This design was run with a modified .lib file in place of the original IHP SG13G2 PDK's. Gate delays, capacitances and power were changed (see the excerpt below), so these are not the results of the original IHP SG13G2. The PDK's .lef, .gds and wire RC files are unchanged.

**src/rtl/fifo_rd_ctrl.sv**
```systemverilog
// ============================================================================
// Module      : fifo_rd_ctrl
// Description : Async FIFO read-side controller (read clock domain). Owns the
//               binary/Gray read pointer, empty flag and a one-deep output
//               register with a valid/ready handshake.
//               Optional occupancy output enabled by macro FIFO_RD_LEVEL_EN.
// Revision    : 1.0 - initial release
// ============================================================================
`default_nettype none

module fifo_rd_ctrl #(
    parameter int MEM_DEPTH  = 8,
    parameter int DATA_WIDTH = 8,
    parameter int PTR_SIZE   = $clog2(MEM_DEPTH) + 1,
    parameter int ADDR_WIDTH = $clog2(MEM_DEPTH)
) (
    input  logic                  R_CLK,
    input  logic                  R_RST,
    input  logic [PTR_SIZE-1:0]   RQ2_W_PTR,
    input  logic [DATA_WIDTH-1:0] R_RD_DATA,
    output logic [ADDR_WIDTH-1:0] R_ADDR,
    output logic [PTR_SIZE-1:0]   R_PTR,
    output logic                  R_EMPTY,
    output logic [DATA_WIDTH-1:0] O_DATA,
    output logic                  O_VALID,
    input  logic                  I_READY,
    output logic [PTR_SIZE-1:0]   R_LEVEL
);

    logic [PTR_SIZE-1:0]   ptr_bin_q,  ptr_bin_d;
    logic [PTR_SIZE-1:0]   ptr_gray_q, ptr_gray_d;
    logic [DATA_WIDTH-1:0] data_q,     data_d;
    logic                  valid_q,    valid_d;
    logic                  w_pop;
    logic [PTR_SIZE-1:0]   w_ptr_bin_inc;

    // Full-width compare: the wrap bit separates empty from full.
    assign R_EMPTY       = (ptr_gray_q == RQ2_W_PTR);
    assign w_pop         = ~R_EMPTY & (~valid_q | I_READY);
    assign w_ptr_bin_inc = ptr_bin_q + PTR_SIZE'(1);

    always_comb begin
        ptr_bin_d  = ptr_bin_q;
        ptr_gray_d = ptr_gray_q;
        data_d     = data_q;
        valid_d    = valid_q;
        if (w_pop) begin
            data_d     = R_RD_DATA;
            valid_d    = 1'b1;
            ptr_bin_d  = w_ptr_bin_inc;
            ptr_gray_d = w_ptr_bin_inc ^ (w_ptr_bin_inc >> 1);
        end else if (valid_q && I_READY) begin
            valid_d    = 1'b0;
        end
    end

    // Gray pointer is registered so the write-domain synchroniser never
    // samples a combinational glitch.
    always_ff @(posedge R_CLK or posedge R_RST) begin
        if (R_RST) begin
            ptr_bin_q  <= '0;
            ptr_gray_q <= '0;
            data_q     <= '0;
            valid_q    <= 1'b0;
        end else begin
            ptr_bin_q  <= ptr_bin_d;
            ptr_gray_q <= ptr_gray_d;
            data_q     <= data_d;
            valid_q    <= valid_d;
        end
    end

    assign R_ADDR  = ptr_bin_q[ADDR_WIDTH-1:0];
    assign R_PTR   = ptr_gray_q;
    assign O_DATA  = data_q;
    assign O_VALID = valid_q;

`ifdef FIFO_RD_LEVEL_EN
    logic [PTR_SIZE-1:0] w_wbin;

    // Each binary bit is the XOR of all Gray bits at or above it.
    always_comb begin
        w_wbin = '0;
        for (int i = 0; i < PTR_SIZE; i++) begin
            w_wbin[i] = ^(RQ2_W_PTR >> i);
        end
    end

    assign R_LEVEL = R_RST ? '0 : (w_wbin - ptr_bin_q);
`else
    assign R_LEVEL = '0;
`endif

endmodule

`default_nettype wire

```
**config.mk**
```make
export PLATFORM = ihp-sg13g2
export DESIGN_NAME = fifo_rd_ctrl
export DESIGN_NICKNAME = d
export VERILOG_FILES = /design/src/rtl/fifo_rd_ctrl.sv
export SDC_FILE = /design/constraint.sdc
export NUM_CORES = 1
export LEC_CHECK = 0
export ABC_AREA = 1
export ABC_CLOCK_PERIOD_IN_PS = 1100
export BUFFER_PORTS_ARGS = -buffer_cell sg13g2_buf_1
export CELL_PAD_IN_SITES_DETAIL_PLACEMENT = 1
export CELL_PAD_IN_SITES_GLOBAL_PLACEMENT = 2
export CORE_UTILIZATION = 27
export CTS_CLUSTER_DIAMETER = 30
export DETAILED_ROUTE_END_ITERATION = 10
export LIB_FILES = /design/modified/sg13g2_stdcell_typ_1p20V_25C.lib
export PLACE_DENSITY = 0.83
export SLEW_MARGIN = 5
export SYNTH_ARGS = -nofsm -noshare
export SYNTH_HDL_FRONTEND = slang
export SYNTH_SLANG_ARGS = --single-unit
```
**constraint.sdc**
```tcl
create_clock -name R_CLK -period 1.1 [get_ports R_CLK]
set_clock_uncertainty 0.2 [all_clocks]
set_input_delay 0.11 -clock R_CLK [delete_from_list [all_inputs] [get_ports R_CLK]]
set_output_delay 0.11 -clock R_CLK [all_outputs]
set_load 0.01 [all_outputs]
```
**ihp-sg13g2_excerpts/config.mk**
```make
# From ihp-sg13g2/config.mk (excerpt)
# The design's config.mk overrides what is set with ?=.
export DONT_USE_CELLS += \
sg13g2_lgcp_1 \
sg13g2_sighold \
sg13g2_slgcp_1 \
sg13g2_dfrbp_2
export CORE_MARGIN ?= 17.5
export PLACE_DENSITY ?= 0.65
export MIN_ROUTING_LAYER    ?= Metal2
export MAX_ROUTING_LAYER    ?= Metal5
```
**ihp-sg13g2_excerpts/tech.lef**
```lef
# From ihp-sg13g2/lef/sg13g2_tech.lef (excerpt)
LAYER Metal2
  TYPE ROUTING ;
  DIRECTION VERTICAL ;
  PITCH 0.48 ;
  WIDTH 0.20 ;
END Metal2
LAYER Metal3
  TYPE ROUTING ;
  DIRECTION HORIZONTAL ;
  PITCH 0.42 ;
  WIDTH 0.20 ;
END Metal3
LAYER Metal4
  TYPE ROUTING ;
  DIRECTION VERTICAL ;
  PITCH 0.48 ;
  WIDTH 0.20 ;
END Metal4
LAYER Metal5
  TYPE ROUTING ;
  DIRECTION HORIZONTAL ;
  PITCH 0.42 ;
  WIDTH 0.20 ;
END Metal5
# From ihp-sg13g2/lef/sg13g2_stdcell.lef (excerpt)
SITE CoreSite
  CLASS CORE ;
  SIZE 0.48 BY 3.78 ;
END CoreSite
```
**ihp-sg13g2_excerpts/setRC.tcl**
```tcl
# From ihp-sg13g2/setRC.tcl (excerpt)
# kohm/um and pF/um, for estimates until the routed wires are extracted.
set_layer_rc -layer Metal2 -resistance 2.53519E-03 -capacitance 1.69121E-04
set_layer_rc -layer Metal3 -resistance 1.54329E-03 -capacitance 1.82832E-04
set_layer_rc -layer Metal4 -resistance 6.31424E-04 -capacitance 1.66454E-04
set_layer_rc -layer Metal5 -resistance 6.84051E-04 -capacitance 8.57431E-05
set_wire_rc -signal -resistance 2.07259E-03 -capacitance 1.73072E-04
set_wire_rc -clock -resistance 2.48603E-03 -capacitance 1.44812E-04
```
**ihp-sg13g2_excerpts/modified/cells.lib**
```liberty
/* modified .lib: these are not the original PDK's values */
/* An excerpt, not the whole library; the values are the modified ones that the flow read. It holds,
   for a selection of cell families, the type with the most instances after synthesis (run 1). Some
   cells of the worst setup path after synthesis (run 1) are included. Some of that path's arcs have
   their delay table, with only the index points near the path's slews and loads. Of an arc's
   conditions, only those that set its delay on the path are kept. Further tables are examples, with
   their first few index points only. Other cells, attributes and tables are omitted. */
/* /design/modified/sg13g2_stdcell_typ_1p20V_25C.lib (modified) */
library (sg13g2_stdcell_typ_1p20V_25C) {
  delay_model : table_lookup;
  capacitive_load_unit (1,pf);
  leakage_power_unit : "1pW";
  time_unit : "1ns";
  voltage_unit : "1V";
  input_threshold_pct_fall : 50;
  input_threshold_pct_rise : 50;
  nom_voltage : 1.2;
  output_threshold_pct_fall : 50;
  output_threshold_pct_rise : 50;
  slew_lower_threshold_pct_fall : 20;
  slew_lower_threshold_pct_rise : 20;
  slew_upper_threshold_pct_fall : 80;
  slew_upper_threshold_pct_rise : 80;
  power_lut_template (POWER_7x7ds1) {
    variable_1 : input_transition_time;
    variable_2 : total_output_net_capacitance;
  }
  lu_table_template (TIMING_DELAY_7x7ds1) {
    variable_1 : input_net_transition;
    variable_2 : total_output_net_capacitance;
  }
  power_lut_template (passive_POWER_7x1ds1) {
    variable_1 : input_transition_time;
  }
  cell (sg13g2_a21oi_1) {
    area : 9.072;
    cell_leakage_power : 89.2921;
    pin (Y) {
      direction : "output";
      function : "!((A1*A2)+B1)";
      timing () {
        related_pin : "A1";
        timing_sense : negative_unate;
        timing_type : combinational;
        cell_rise (TIMING_DELAY_7x7ds1) {
          index_1 ("0.0186, 0.0966");
          index_2 ("0.001, 0.0234");
          values ( \
            "0.0450338, 0.171555", \
            "0.0697419, 0.202716" \
          );
        }
      }
    }
    pin (A1) {
      direction : "input";
      capacitance : 0.00325503;
    }
    pin (A2) {
      direction : "input";
      capacitance : 0.00329345;
    }
    pin (B1) {
      direction : "input";
      capacitance : 0.00310855;
    }
  }
  cell (sg13g2_and2_1) {
    area : 9.072;
    cell_leakage_power : 72.9333;
    pin (X) {
      direction : "output";
      function : "(A*B)";
      timing () {
        related_pin : "A";
        timing_sense : positive_unate;
        timing_type : combinational;
        cell_rise (TIMING_DELAY_7x7ds1) {
          index_1 ("0.0186, 0.0966");
          index_2 ("0.001, 0.0234, 0.039");
          values ( \
            "0.0483972, 0.0986099, 0.130513", \
            "0.0718957, 0.122819, 0.154667" \
          );
        }
      }
    }
    pin (A) {
      direction : "input";
      capacitance : 0.0029748;
    }
    pin (B) {
      direction : "input";
      capacitance : 0.00296726;
    }
  }
  cell (sg13g2_buf_1) {
    area : 7.2576;
    cell_leakage_power : 119.142;
    pin (X) {
      direction : "output";
      function : "A";
    }
    pin (A) {
      direction : "input";
      capacitance : 0.00251236;
    }
  }
  cell (sg13g2_buf_8) {
    area : 23.5872;
    pin (X) {
      direction : "output";
      function : "A";
      timing () {
        related_pin : "A";
        timing_sense : positive_unate;
        timing_type : combinational;
        cell_fall (TIMING_DELAY_7x7ds1) {
          index_1 ("0.0186, 0.0966, 0.174");
          index_2 ("0.001, 0.1872");
          values ( \
            "0.0731273, 0.149157", \
            "0.11623, 0.193663", \
            "0.144927, 0.224871" \
          );
        }
      }
    }
    pin (A) {
      direction : "input";
      capacitance : 0.00950802;
    }
  }
  cell (sg13g2_dfrbpq_1) {
    area : 48.9888;
    cell_leakage_power : 306.31;
    pin (Q) {
      direction : "output";
      function : "IQ";
      timing () {
        related_pin : "CLK";
        timing_sense : non_unate;
        timing_type : rising_edge;
        cell_rise (TIMING_DELAY_7x7ds1) {
          index_1 ("0.0186, 0.0966");
          index_2 ("0.0234, 0.039");
          values ( \
            "0.270298, 0.323144", \
            "0.316836, 0.369823" \
          );
        }
      }
    }
    pin (CLK) {
      direction : "input";
      capacitance : 0.00415452;
      internal_power () {
        rise_power (passive_POWER_7x1ds1) {
          index_1 ("0.0186, 0.0966, 0.174");
          values ( \
            "0.0177853, 0.0171634, 0.0172059" \
          );
        }
      }
    }
    pin (D) {
      direction : "input";
      capacitance : 0.00212943;
    }
    pin (RESET_B) {
      direction : "input";
      capacitance : 0.00762999;
    }
    ff (IQ,IQN) {
      clear : "RESET_B'";
      clocked_on : "CLK";
      next_state : "D";
    }
  }
  cell (sg13g2_inv_1) {
    area : 5.4432;
    cell_leakage_power : 65.5233;
    pin (Y) {
      direction : "output";
      function : "!(A)";
      timing () {
        related_pin : "A";
        timing_sense : negative_unate;
        timing_type : combinational;
        cell_rise (TIMING_DELAY_7x7ds1) {
          index_1 ("0.0186, 0.0966, 0.174");
          index_2 ("0.001, 0.0234");
          values ( \
            "0.0238551, 0.0984804", \
            "0.0462067, 0.14776", \
            "0.0573728, 0.186795" \
          );
        }
      }
    }
    pin (A) {
      direction : "input";
      capacitance : 0.00375636;
    }
  }
  cell (sg13g2_nand2_1) {
    area : 7.2576;
    cell_leakage_power : 77.1833;
    pin (Y) {
      direction : "output";
      function : "!(A*B)";
      timing () {
        related_pin : "B";
        timing_sense : negative_unate;
        timing_type : combinational;
        cell_fall (TIMING_DELAY_7x7ds1) {
          index_1 ("0.0186, 0.0966, 0.174");
          index_2 ("0.001, 0.0234");
          values ( \
            "0.0361127, 0.13202", \
            "0.0614852, 0.170012", \
            "0.0761903, 0.20225" \
          );
        }
      }
    }
    pin (A) {
      direction : "input";
      capacitance : 0.00317452;
    }
    pin (B) {
      direction : "input";
      capacitance : 0.00327593;
    }
  }
  cell (sg13g2_nor2_1) {
    area : 7.2576;
    cell_leakage_power : 56.388;
    pin (Y) {
      direction : "output";
      function : "!(A+B)";
      internal_power () {
        related_pin : "B";
        rise_power (POWER_7x7ds1) {
          index_1 ("0.0186, 0.0966, 0.174");
          index_2 ("0.001, 0.0234, 0.039");
          values ( \
            "0.00244761, 0.00290542, 0.00290816", \
            "0.00235621, 0.00262787, 0.00266679", \
            "0.00252505, 0.00260363, 0.0026245" \
          );
        }
      }
    }
    pin (A) {
      direction : "input";
      capacitance : 0.00331434;
    }
    pin (B) {
      direction : "input";
      capacitance : 0.00318178;
    }
  }
  cell (sg13g2_nor2_2) {
    area : 10.8864;
    pin (Y) {
      direction : "output";
      function : "!(A+B)";
      timing () {
        related_pin : "A";
        timing_sense : negative_unate;
        timing_type : combinational;
        cell_rise (TIMING_DELAY_7x7ds1) {
          index_1 ("0.0186, 0.0966, 0.174");
          index_2 ("0.0234, 0.039");
          values ( \
            "0.0998308, 0.142466", \
            "0.128684, 0.172068", \
            "0.151086, 0.197" \
          );
        }
      }
    }
    pin (A) {
      direction : "input";
      capacitance : 0.00632562;
    }
    pin (B) {
      direction : "input";
      capacitance : 0.00610871;
    }
  }
  cell (sg13g2_tielo) {
    area : 7.2576;
    cell_leakage_power : 60.1619;
    pin (L_LO) {
      direction : "output";
      function : "0";
    }
  }
  cell (sg13g2_xnor2_1) {
    area : 14.5152;
    cell_leakage_power : 122.703;
    pin (Y) {
      direction : "output";
      function : "!(A^B)";
      timing () {
        related_pin : "A";
        timing_sense : positive_unate;
        timing_type : combinational;
        when : "B";
        cell_rise (TIMING_DELAY_7x7ds1) {
          index_1 ("0.174, 0.3294, 0.6408");
          index_2 ("0.001, 0.0234, 0.039");
          values ( \
            "0.10759, 0.167854, 0.205384", \
            "0.133936, 0.196103, 0.233653", \
            "0.170338, 0.23858, 0.275959" \
          );
        }
      }
      internal_power () {
        related_pin : "B";
        rise_power (POWER_7x7ds1) {
          index_1 ("0.0186, 0.0966");
          index_2 ("0.001, 0.0234, 0.039");
          values ( \
            "0.011932, 0.0118824, 0.0116117", \
            "0.0114262, 0.0116627, 0.0116052" \
          );
        }
      }
    }
    pin (A) {
      direction : "input";
      capacitance : 0.0069148;
    }
    pin (B) {
      direction : "input";
      capacitance : 0.00625862;
    }
  }
}
```
Results with the modified .lib:
== Use of the excerpt's cells after synthesis (run 1) ==
{| class="wikitable"
|+ Instances and area
! cell type !! number !! area (um^2)
|-
| nor2_1 || 28 || 203.2
|-
| dfrbpq_1 || 16 || 783.8
|-
| nand2_1 || 8 || 58.1
|-
| xnor2_1 || 6 || 87.1
|-
| buf_1 || 5 || 36.3
|-
| nor2_2 || 4 || 43.5
|-
| inv_1 || 4 || 21.8
|-
| buf_8 || 2 || 47.2
|-
| a21oi_1 || 1 || 9.1
|-
| and2_1 || 1 || 9.1
|-
| tielo || 1 || 7.3
|-
| other types (4) || 20 || 203.2
|-
| total || 96 || 1,509.6
|}

== Cell delays on the worst setup path before layout (run 1) ==
No wires, ideal clock.

* Path kind: register to register
* Launch clock arrival: 0.0000 ns

{| class="wikitable"
|+ Arcs
! cell type !! arc !! edge in and out !! input transition (ns) !! output load (pF) !! cell delay (ns)
|-
| dfrbpq_1 || CLK -> Q || rise -> rise || 0.0000 || 0.0345 || 0.2967
|-
| xnor2_1 || A -> Y || rise -> rise || 0.1799 || 0.0064 || 0.1232
|-
| nand2_1 || B -> Y || rise -> fall || 0.0842 || 0.0064 || 0.0830
|-
| nor2_2 || A -> Y || fall -> rise || 0.0595 || 0.0322 || 0.1391
|-
| nor2_2 || B -> Y || rise -> fall || 0.1415 || 0.0218 || 0.0919
|-
| buf_8 || A -> X || fall -> fall || 0.0623 || 0.0370 || 0.1121
|-
| xor2_1 || B -> X || fall -> fall || 0.0356 || 0.0021 || 0.0782
|}

* Data arrival time: 0.9242 ns
* Data required time: 0.7469 ns
* Path slack: -0.1773 ns

Results with the modified .lib:
==> impl_metrics.ini, run 1 <==
[clock_network]
cts_inserted_buffers = 5
cts_tree = built
cts_root_buf = buf_4
htree_levels = 2
clock_latency_ns = 0.23
clock_path_buffers = 2
path_clk_slew_ns = 0.05
cts_sinks = 16

[synthesis]
yosys-top-cells-area = dfrbpq_1 (52%), nor2_1 (13%), nor3_1 (7.8%)
synth.distinct_cells = 15
synth.most_common_cell = nor2_1
synth.largest_area_cell = dfrbpq_1
synth_top_area_share_pct = 51.9
yosys_most_used_dff = dfrbpq_1
synth_area_mm2 = 0.00151
syn_avg_cell_area_um2 = 15.7
synth-seq-cells = 16
ys_warn_count = 1
synthTopCellsByCount = nor2_1 (28), dfrbpq_1 (16), nor3_1 (13), nand2_1 (8), xnor2_1 (6)
syn_inst = 96
ys_seq_area_share_pct = 51.9

[power_and_ir_drop]
power.total_mw = 3.32
peakVddDrop_mv = 8.15
p_per_area_mw_per_mm2 = 1490
p_leak_nw = 197

[die]
initial_core_util_pct = 28.3
fp.coreArea_mm2 = 0.00534
die_h_um = 110
dieArea_mm2 = 0.0121
ioPinCount = 36
n_tap_cell = 0
fp.dieW_um = 110
fp-row-count = 19

[run_status]
outcome = complete, but fails checks
violations = setup timing

[worst_setup_path]
worstSetupPathType = reg -> reg
end_kind = register
critical_path_required_ns = 0.99
cp.arrival_ns = 1.16
crit_path_max_fanout = 6
start_kind = register

[cells_and_area]
utilization_pct = 41.6
stdcell_count = 160
n_fill_cell = 383
layout.nets = 174
area_growth_pct = 47.2
insertedDiodeCount = 0
drive_above_1_share_pct = 28.1

[drt]
drcViolationCount = 0
via_per_inst = 4.84
routed_wl_mm = 3.74
dr.pass1.iters = 2
via_count = 775
drt_iter0_drc = 47
wl_per_cell_um = 23.4
ant_nets = 0

[sta]
tns_ns = -2.32
slew_headroom_pct = 92.2
setup_viol = 16
grt_setup_unrepaired = yes
setup_slack_ns = -0.172
min_period_ns = 1.27
drv_fanout = 0
worstMarginPinSlew_ns = 0.195
report.final.slew_viol_count = 0
max_freq_mhz = 786
fin_crit_sh_pct = 116
timing.final.hold_violations = 0

[place]
place.gp.congestion = 0.504
dp_worst_setup_slack_ns = -0.106
post-place-cells = 141
portBuffers = 31
place_hpwl_mm = 2.89

[job]
max-cap-violations = 0

[hold_path]
hold_class = in -> reg

[grt]
grt_usage_pct = 4.55
antenna_found_initial = 0
grt_max_degree = 9
grt_overflow_total = 0
grt_pass1_wl_mm = 5.88
first_global_vias = 855
## registers in the layout (all words and copies together) (netlist names)
signal,flops
O_DATA,8
R_PTR,4
ptr_bin_q,3
O_VALID,1
## metrics by stage
stage          area (um^2)  hold slack [ns]
6_report              2220           0.0138
5_1_grt               2220           0.0376
4_1_cts               2200        -0.000367
3_5_place_dp          1840            0.138
3_3_place_gp          1840            0.132
2_1_floorplan         1540           0.0590
## kinds of logic after synthesis
family	Yosys count	share of synthesized area, %
flops	16	51.9
buf+inv	11	6.97
simple gates	57	30.4
other cells	1	0.481
compound gates	1	0.601
xor+xnor	10	9.62
## report_power, final
group / internal (mW) / total [mW] / switching, mW
Sequential: 1.73 / 1.83 / 0.0986
Combinational: 0.572 / 1.09 / 0.517
Clock: 0.223 / 0.400 / 0.177
## critical path, stage by stage, from the launching register on
cell,delay (ns)
dfrbpq_2,0.24
xnor2_1,0.11
nand2_2,0.08
nor2_2,0.09
buf_2,0.13
nor2_2,0.06
buf_8,0.11
nor2_1,0.06
nor2_1,0.04
## final cells by class
cell class | count | area, um^2 | area share, %
flip-flops and latches | 16 | 791 | 35.6
multi-input cells | 68 | 671 | 30.2
repair buffers | 60 | 615 | 27.7
clock buffers | 8 | 94.3 | 4.24
tie cells | 4 | 29.0 | 1.31
inverters | 4 | 21.8 | 0.980
## per-layer routing
| layer | global-route usage [%] | wire length, um | vias to the layer above |
|---|---|---|---|
| Metal1 | - | - | 431 |
| Metal2 | 12.0 | 2100 | 342 |
| Metal3 | 6.92 | 1630 | 2 |
| Metal4 | 0 | 6 | 0 |
| Metal5 | 0 | 0 | - |
## path summary, 6_finish.rpt
check	slack [ns]	depth (start not counted)	to	start
setup / recovery	-0.17	8	R_PTR[2]	R_PTR[0]
hold / removal	0.01	4	O_VALID	I_READY
setup reg to reg	-0.17	8	R_PTR[2]	R_PTR[0]
hold reg to reg	0.16	2	O_DATA[4]	O_DATA[4]
max in group asynchronous	0.28	3	O_DATA[7]	R_RST
min in group asynchronous	0.18	3	O_DATA[3]	R_RST
## repair_timing
| action | 4_1_cts | 5_1_grt |
|---|---|---|
| resized for setup | 22 | 6 |
| setup endpoints to repair | 18 | 19 |
| hold buffers | 9 | 0 |
| endpoints found under the hold margin | 10 | 0 |
| setup buffers | 2 | 0 |
| pin swaps | 4 | 2 |
## placed cells by master, fill, tap and decap left out
cell	netlist	routed
nor2_2	4	15
nor2b_1	2	1
nand2_1	8	4
buf_8	2	4
nor3_1	13	13
nor2b_2	0	1
buf_1	5	38
nand2_2	0	4
nor2_1	28	17
inv_1	4	4
dfrbpq_1	16	12
xor2_1	4	4
dfrbpq_2	0	4
a21oi_1	1	1
and2_1	1	1
buf_2	0	10
tielo	1	4
buf_4	0	7
dlygate4sd3_1	0	9
nand3_1	1	1
xnor2_1	6	6
Power figures use the tool's default switching activity.
==> inputs of run 2 (changes only) <==
--- a/config.mk
+++ b/config.mk
@@ -11,10 +11,11 @@
 export CELL_PAD_IN_SITES_DETAIL_PLACEMENT = 1
 export CELL_PAD_IN_SITES_GLOBAL_PLACEMENT = 2
 export CORE_UTILIZATION = 27
-export CTS_CLUSTER_DIAMETER = 30
+export CTS_CLUSTER_DIAMETER = 40
 export DETAILED_ROUTE_END_ITERATION = 10
 export LIB_FILES = /design/modified/sg13g2_stdcell_typ_1p20V_25C.lib
 export PLACE_DENSITY = 0.83
+export SKIP_CTS_REPAIR_TIMING = 1
 export SLEW_MARGIN = 5
 export SYNTH_ARGS = -nofsm -noshare
 export SYNTH_HDL_FRONTEND = slang
Results with the modified .lib:
==> impl_metrics.ini, run 2 (synthesized netlist as in run 1, its figures left out) <==
[job]
max-cap-violations = 0

[drt]
dr.pass1.iters = 2
ant_nets = 0
drt_iter0_drc = 55
metal4_length_um = 11
drt-metal2-wl_mm = 2.16
via_count = 790
drcViolationCount = 0
via_per_inst = 4.82
wl_per_cell_um = 23.1
wl_metal3_mm = 1.62
routed_wl_mm = 3.79

[cells_and_area]
drive_above_1_share_pct = 28.0
utilization_pct = 42.4
area_growth_pct = 50.1
largest_reg_flops = 8
final_common_cell = buf_1
layout.nets = 178
insertedDiodeCount = 0
design_area_mm2 = 0.00227
layout_common_cells = buf_1 (43), nor2_2 (16), nor2_1 (16), nor3_1 (13), dfrbpq_1 (12)

[grt]
first_global_vias = 817
grt_usage_pct = 4.24
grt_overflow_total = 0
grt_max_degree = 9
grt_pass1_wl_mm = 5.45
antenna_found_initial = 0

[die]
initial_core_util_pct = 28.3
n_tap_cell = 0
fp.coreArea_mm2 = 0.00534
dieArea_mm2 = 0.0121
fp-row-count = 19
die_h_um = 110
fp.dieW_um = 110
ioPinCount = 36

[worst_setup_path]
end_kind = register
cp_num_buf_inv = 2
path_delay_family = simple AND/OR/NAND/NOR gates
cp.arrival_ns = 1.19
crit_chain = xnor2_1 -> nand2_2 -> nor2_2 -> buf_2 -> nor2_2 -> buf_8 -> nor2_1 -> nor2_1
crit_path_max_fanout = 8
worstSetupPathType = reg -> reg
slowest_stage = dfrbpq_2
critical_path_required_ns = 0.99
max_stage_delay_ns = 0.24
start_kind = register

[clock_network]
cts_tree = built
path_clk_slew_ns = 0.05
cts_inserted_buffers = 5
cts_root_buf = buf_4
htree_levels = 2
clock_latency_ns = 0.23
cts_sinks = 16
clock_path_buffers = 2

[power_and_ir_drop]
p_leak_nw = 195
peakVddDrop_mv = 8.60
p_per_area_mw_per_mm2 = 1480

[place]
placed_area_mm2 = 0.00184
portBuffers = 31
place_hpwl_mm = 2.89
dp_worst_setup_slack_ns = -0.106
place.gp.congestion = 0.504

[run_status]
violations = setup timing
outcome = complete, but fails checks

[hold_path]
hold_class = in -> reg

[sta]
worstMarginPinSlew_ns = 0.198
drv_fanout = 0
max_freq_mhz = 774
slew_headroom_pct = 92.1
fin_crit_sh_pct = 118
grt_setup_unrepaired = yes
setup_viol = 16
min_period_ns = 1.29
timing.final.hold_violations = 0
fin_hold_ws_ns = 0.0187
report.final.slew_viol_count = 0
setup_slack_ns = -0.193
-- run 2: cell count changes in the layout (fill, tap and decap cells not counted), sizes merged --
cell and delta:
buf +4
-- run 2: layout make-up --
class	count	area, um^2
flip-flops and latches	16	791
repair buffers	64	651
tie cells	4	29.0
clock buffers	8	94.3
multi-input cells	68	679
fillers	383	3080
inverters	4	21.8
-- run 2: power breakdown --
group | switching, mW | internal, mW | total (mW)
combinational | 0.531 | 0.595 | 1.13
sequential | 0.0988 | 1.73 | 1.83
clock | 0.178 | 0.223 | 0.402
total | 0.808 | 2.55 | 3.36
-- run 2: worst paths after layout --
check | startpoint | cells past startpoint | end | slack [ns]
worst max-delay path | R_PTR[0] | 8 | O_DATA[2] | -0.19
worst min-delay path | I_READY | 4 | O_VALID | 0.02
worst max register to register | R_PTR[0] | 8 | O_DATA[2] | -0.19
worst min register to register | O_DATA[1] | 2 | O_DATA[1] | 0.16
max in group asynchronous | R_RST | 3 | O_DATA[7] | 0.28
min in group asynchronous | R_RST | 3 | O_DATA[3] | 0.18
-- run 2: stage by stage --
| stage | TNS [ns] | instances | power [mW] |
|---|---|---|---|
| 5_1_grt | -4.14 | 164 | 3.52 |
| 6_report | -2.65 | 164 | 3.36 |
| 4_1_cts | -1.84 | 149 | 3.15 |
| 3_3_place_gp | -0.426 | 141 | 2.72 |
| 2_1_floorplan | -1.06 | 99 | 2.42 |
| 3_5_place_dp | -1.21 | 141 | 2.75 |
-- run 2: worst reg2reg max path: stages (launching register included) --
cell      delay, ns
dfrbpq_2       0.24
xnor2_1        0.11
nand2_2        0.08
nor2_2         0.11
buf_2          0.14
nor2_2         0.06
buf_8          0.12
nor2_1         0.06
nor2_1         0.04
-- run 2: layer usage --
layer	GRT usage [%]	part of all wire, %	vias up
Metal1	-	-	440
Metal2	10.7	57	348
Metal3	6.75	43	2
Metal4	0	0.29	0
Metal5	0	0	-
